## src/rtl/sel_pipe_stage.sv

```systemverilog
// Purpose : N-way selector into a valid/ready pipeline register backed by a one-entry skid register.
// Latency : 1 cycle from accept to out_*. Full throughput while out_ready=1.
// Backpres: in_ready is register-derived (~skid_valid & ~rst). A beat that arrives during a stall parks in skid.
//
// Ports
//   clk, rst     rising-edge clock, synchronous active-high reset
//   flush        drops every held beat, including one offered in the same cycle
//   in_data      NUM_IN channels, channel k at [k*WIDTH +: WIDTH]
//   sel          channel index, sampled with in_valid
//   in_valid/in_ready    upstream handshake
//   out_data/out_err     selected beat; out_err marks sel >= NUM_IN (data forced to 0)
//   out_valid/out_ready  downstream handshake
module sel_pipe_stage #(
    parameter int WIDTH  = 5,
    parameter int NUM_IN = 2,
    parameter int SEL_W  = 1
) (
    input  logic                    clk,
    input  logic                    rst,
    input  logic                    flush,
    input  logic [NUM_IN*WIDTH-1:0] in_data,
    input  logic [SEL_W-1:0]        sel,
    input  logic                    in_valid,
    output logic                    in_ready,
    output logic [WIDTH-1:0]        out_data,
    output logic                    out_err,
    output logic                    out_valid,
    input  logic                    out_ready
);

    logic             r_main_vld;
    logic [WIDTH-1:0] r_main_dat;
    logic             r_main_err;
    logic             r_skid_vld;
    logic [WIDTH-1:0] r_skid_dat;
    logic             r_skid_err;

    logic [WIDTH-1:0] w_sel_dat;
    logic             w_sel_err;
    logic             w_acc;
    logic             w_emit;

    // Unmatched select (sel >= NUM_IN) falls through with zero data and err set.
    always_comb begin
        w_sel_dat = '0;
        w_sel_err = 1'b1;
        for (int k = 0; k < NUM_IN; k++) begin
            if (sel == SEL_W'(k)) begin
                w_sel_dat = in_data[k*WIDTH +: WIDTH];
                w_sel_err = 1'b0;
            end
        end
    end

    assign in_ready  = ~r_skid_vld & ~rst;
    assign w_acc     = in_valid & in_ready;
    assign w_emit    = r_main_vld & out_ready;

    assign out_valid = r_main_vld;
    assign out_data  = r_main_dat;
    assign out_err   = r_main_err;

    always_ff @(posedge clk) begin
        if (rst) begin
            r_main_vld <= 1'b0;
            r_main_dat <= '0;
            r_main_err <= 1'b0;
            r_skid_vld <= 1'b0;
            r_skid_dat <= '0;
            r_skid_err <= 1'b0;
        end else if (flush) begin
            // Data is left alone; it is don't-care once valid drops.
            r_main_vld <= 1'b0;
            r_skid_vld <= 1'b0;
        end else if (r_skid_vld) begin
            // in_ready is low here, so only a drain can happen.
            if (w_emit) begin
                r_main_dat <= r_skid_dat;
                r_main_err <= r_skid_err;
                r_skid_vld <= 1'b0;
            end
        end else if (!r_main_vld || w_emit) begin
            // Main is free this cycle: refill it or go empty.
            r_main_vld <= w_acc;
            if (w_acc) begin
                r_main_dat <= w_sel_dat;
                r_main_err <= w_sel_err;
            end
        end else if (w_acc) begin
            // Main stalled: park the new beat so upstream sees in_ready drop a cycle later.
            r_skid_vld <= 1'b1;
            r_skid_dat <= w_sel_dat;
            r_skid_err <= w_sel_err;
        end
    end

endmodule

```

## config.mk

```make
export PLATFORM = asap7
export DESIGN_NAME = sel_pipe_stage
export DESIGN_NICKNAME = d
export VERILOG_FILES = /design/src/rtl/sel_pipe_stage.sv
export SDC_FILE = /design/constraint.sdc
export NUM_CORES = 1
export LEC_CHECK = 0
export BUFFER_PORTS_ARGS = -buffer_cell BUFx2_ASAP7_75t_R
export CORE_UTILIZATION = 55
export CORNER = TC
export DETAILED_ROUTE_END_ITERATION = 8
export HOLD_SLACK_MARGIN = 2.0
export PLACE_DENSITY = 0.88
export SETUP_SLACK_MARGIN = 40.0
export SLEW_MARGIN = 15
export SYNTH_ARGS = -nofsm -noshare
export SYNTH_HDL_FRONTEND = slang
export SYNTH_SLANG_ARGS = --single-unit
```

## constraint.sdc

```tcl
# times in ps, capacitances in fF
create_clock -name clk -period 580 [get_ports clk]
set_input_delay 58 -clock clk [delete_from_list [all_inputs] [get_ports clk]]
set_output_delay 58 -clock clk [all_outputs]
set_load 2 [all_outputs]
```

-- After elaboration in Yosys (flattened, before gate mapping)
Index checks and enable logic that the tools add are counted.
- flip-flop bits (word level): 13
- bits in latches: 0
- memory bits (writable): 0
- bits in read-only memories: 0
- bits of input ports: 16
- output and inout bits: 8
- word-level logic and storage cells: 34
- memories: 0
- add/subtract/negate cells: 0
- $mul: 0
- divide/modulo/power cells: 0
- order comparisons: 0
- equal/unequal tests: 1
- shift-type cells: 0
- multiplexer cells: 13
- bitwise gates (word level): 7
- reduce and logical (&&, ||, !) cells: 8
- operator list (kind ; count):
    $mux W5 ; 5
    $mux W1 ; 8
    $reduce_and A4 Y1 ; 2
    $not A1 Y1 ; 4
    $reduce_bool A2 Y1 ; 2
    $and A1 B1 Y1 ; 3
    $ne A2 B1 Y1 const B ; 1
    $reduce_and A2 Y1 ; 1
    $reduce_or A2 Y1 ; 1
    $logic_not A1 Y1 ; 1
    $logic_or A1 B1 Y1 ; 1

-- Logic depth before layout (Yosys ltp)
- depth after elaboration: 6
- depth in mapped cells: 5
- mapped depth without buffers: 4

-- Worst setup path before layout
No wires, ideal clock.
- kind: flip-flop to flip-flop
- from: register r_skid_vld
- to: register r_skid_dat[0]
- setup time: 20.1 ps
- data arrival time: 186.5 ps
- required time: 559.9 ps
- setup slack: 373.3 ps
- cell stages (with the launch flop): 6
- buffers on the path: 1
- clock period less this slack: 206.7 ps
- cells stage by stage: DFFHQNx1 > NAND2x1 > OR5x1 > BUFx6f > NAND2x1 > OA211x2
- longest elaborated chain between the ends: 4
- ends and longest elaborated chain (element ; line ; source):
    start: declaration ; 34 ; logic r_skid_vld;
    start signal: assignment ; 68 ; r_skid_vld <= 1'b0;
    start signal: assignment ; 74 ; r_skid_vld <= 1'b0;
    start signal: assignment ; 80 ; r_skid_vld <= 1'b0;
    $not A1 Y1 (no line) (*) ; - ;
    $and A1 B1 Y1 ; 55 ; assign in_ready = ~r_skid_vld & ~rst;
    $and A1 B1 Y1 ; 56 ; assign w_acc = in_valid & in_ready;
    $reduce_and A4 Y1 (no line) (*) ; - ;
    end signal: assignment ; 92 ; r_skid_dat <= w_sel_dat;
    end: declaration ; 35 ; logic [WIDTH-1:0] r_skid_dat;
Mark *: on every way between the ends. The rest lies on a longest branch, timed or not.
A chain may end at the register's enable or synchronous reset.

-- Worst setup path after layout
- from: register r_skid_vld
- to: register r_main_dat[2] (netlist: out_data[2])
- longest elaborated chain between the ends: 5
- elaborated cells on any way between the ends: 8
- those cells by class: eq/ne (1); mux (1); bitwise (3); reduce/logical (3)
- ends and longest elaborated chain (element ; line ; source):
    $not A1 Y1 (no line) ; - ;
    $and A1 B1 Y1 ; 55 ;
    $and A1 B1 Y1 ; 56 ;
    $reduce_bool A2 Y1 (no line) ; - ;
    $reduce_and A4 Y1 (no line) ; - ;
    end signal: assignment ; 78 ; r_main_dat <= r_skid_dat;
    end signal: assignment ; 86 ; r_main_dat <= w_sel_dat;
    end: declaration ; 32 ; logic [WIDTH-1:0] r_main_dat;
Parallel ways exist; a longest one is shown, timed or not.

==> results_dict.tcl <==
set metrics [dict create \
    status "finished, final reports clean" \
    path_cells "INVx1 -> OA31x2 -> NOR2x1 -> OAI21x1" \
    layout-drive-gt1-share_pct 41.1 \
    critPathLaunch "r_skid_vld$_SDFF_PP0_" \
    syn_area_per_cell_um2 0.124 \
    ys_top_cells_by_count "12 x AO21x1, 12 x DFFHQNx1, 11 x INVx1" \
    cts_sinks 12 \
    synth_comb_area_leader "compound AO/OA/AOI/OAI gates" \
    synth_xor_area_share_pct 0 \
    cts_inserted_buffers 3 \
    r2r_setup_slack_ps 326 \
    start_kind "register" \
    ys_ff_latch 12 \
    slowest_delay_ps 68 \
    ys_async_sr_fraction_pct 0 \
    cp_num_cells 4 \
    crit_family "compound AO/OA/AOI/OAI gates" \
    vias 772 \
    rsz0062_at_grt "false" \
    wl_per_cell_um 1.31 \
    vias_per_cell 5.64 \
    ys_types 19 \
    yosysTopAreaCellShare_pct 33.3 \
    synthToLayoutAreaGrowth_pct 23.2 \
    synth-compound-area-share_pct 34.3 \
    antenna_cells 0 \
    root_buffer "BUFx2" \
    arrival_ps 280 \
    insertion_delay_ps 41 \
    clkPwrFrac_pct 32.0 \
    seqPwrFrac_pct 49.2 \
    switching_share_pct 26.2 \
    cts_buffer_depth 2 \
    remaining_drc_errors 0 \
    core-area_um2 17.5 \
    die_area_um2 40.6 \
    grt_usage_pct 5.74 \
    finalNetCount 124 \
    hpwlAfterDp_um 147 \
    fin_skew_ps 3.55 \
    cts_tree "done" \
    grt_max_degree 15 \
    r2r-end "out_data[2]$_SDFFE_PP0P_" \
    initial_core_util_pct 60.1 \
    peakVddDrop_uv 1230 \
    whs_ps 25.8 \
    syn_nets 101 \
    comb_power_share_pct 18.8 \
    grt-ovfl-total 0 \
    crit_required_ps 607 \
    wirelength_um 179 \
    min_to "out_valid$_SDFFE_PP0P_" \
    finalHoldViolations 0 \
    min_from "flush" \
    syn_inst 85 \
    slew_viol_final 0 \
    max_cap_violations 0 \
    die_y_um 6.37 \
    dr.pass1.iters 2 \
    dieWidth_um 6.37 \
    fmax_mhz 3940 \
    cp_num_buf_inv 1 \
    yosys-top-cells-area "DFFHQNx1 33%, AO21x1 10%, AOI211x1 10%, OAI21x1 6.7%, NAND2x1 5.8%" \
    holdPathStages 2 \
    hold_path.class "in2reg" \
    p_sw_mw 0.0136 \
    fin_crit_sh_pct 43.7 \
    ctsHoldBuffers 0 \
    drt_first_iter_violations 39 \
    worst_r2r_path_depth 4 \
    io_buffers 22 \
    rows 15 \
    gp_congestion 0.485 \
    pin_count 24 \
    drtAntennaViolNets 0 \
    crit_slowest_cell "DFFHQNx1" \
    worst-path-max-fanout 12 \
    grt_pass1_wl_um 302 \
    p_leak_nw 10.9 \
    setup-tns-final_ps 0 \
    final-setup-viol-count 0 \
    synth-seq-area-share_pct 33.3 \
    r2r_start "r_skid_vld$_SDFF_PP0_" \
    cp-end-kind "register" \
    yosys_warnings 1 \
    cts_resized 0 \
    p_total_mw 0.0520 \
    synthSimpleGateAreaFrac_pct 23.9 \
    synth_fa_ha_area_share_pct 0 \
    maxSlewHeadroom_pct 70.3 \
    clk_pin_slew_ps 24 \
    htree_levels 1 \
    netlist_area_um2 10.5 \
    critPathKind "reg2reg" \
    period_needed_ps 254 \
    p_int_mw 0.0384 \
    p_per_area_nw_per_um2 4020 \
    grt_pass1_vias 754 \
    worst_pin_slew_ps 95.1 \
    cts_setup_buffers 0 \
    synth_top_area_cell "DFFHQNx1" \
    synth_flop_cell "DFFHQNx1" \
]
-- layout by cell type, fill, tap and decap left out, drive strengths merged, types with 6 or more instances in the layout --
cell type,netlist,layout
INV,11,11
AO21,12,12
AOI211,6,6
NAND2,7,7
OR2,6,6
OAI21,6,6
BUF,4,26
AND2,6,6
DFFHQN,12,12
-- through the flow --
stage | std cells | worst slack [ps] | instance area, um^2 | utilization [%]
floorplan | 85 | 373 | 10.5 | -
global placement | 133 | 335 | 12.6 | 72.1
detailed placement | 133 | 329 | 12.6 | 72.1
CTS | 137 | 328 | 12.9 | 74.0
global route | 137 | 318 | 12.9 | 74.0
finish | 137 | 326 | 12.9 | 74.0
-- worst max-delay path by stage --
stage	endpoint	slack, ps
finish	out_data[2]$_SDFFE_PP0P_	326
global placement	out_data[3]$_SDFFE_PP0P_	335
floorplan	r_skid_dat[0]$_SDFFE_PP0P_	373
CTS	out_data[3]$_SDFFE_PP0P_	328
global route	out_data[2]$_SDFFE_PP0P_	318
detailed placement	out_data[3]$_SDFFE_PP0P_	329
-- per-layer routing --
metal	track usage, %	wire, um	vias up
M6	0	0	0
M2	11.5	73	380
M4	2.14	12	11
M1	-	-	338
M5	3.55	11	0
M7	0	0	-
M3	11.0	82	43
-- power groups by stage --
stage	combinational, mW	sequential [mW]	clock, mW
3_3_place_gp	0.00968	0.0266	0
3_5_place_dp	0.00980	0.0266	0
6_report	0.00979	0.0256	0.0166
5_1_grt	0.0103	0.0256	0.0175
4_1_cts	0.00981	0.0256	0.0167
2_1_floorplan	0.00661	0.0266	0
-- area by class of cell --
type | instances | area (um^2)
multi-input combinational | 57 | 6.11
fill | 104 | 4.55
clock buffer | 4 | 0.335
sequential | 12 | 3.50
tap | 30 | 0.875
inverter | 11 | 0.481
tie | 1 | 0.0437
timing repair buffer | 22 | 1.60
-- flip-flops by register name, indices dropped and copies added, names as in the netlist --
| signal | flops |
|---|---|
| out_data | 5 |
| r_skid_dat | 5 |
| r_skid_vld | 1 |
| out_valid | 1 |
-- worst reg2reg max path: stages (launching register included) --
cell	delay, ps
DFFHQNx1	68
INVx1	56
OA31x2	60
NOR2x1	34
OAI21x1	21
-- cells by family (layout without fill, tap and decap cells) --
| group | after synthesis | in the layout |
|---|---|---|
| AND/OR/NAND/NOR | 27 | 27 |
| flip-flops | 12 | 12 |
| buffers and inverters | 15 | 37 |
| AO/OA/AOI/OAI | 30 | 30 |
| other | 1 | 1 |
Power figures use the tool's default switching activity.
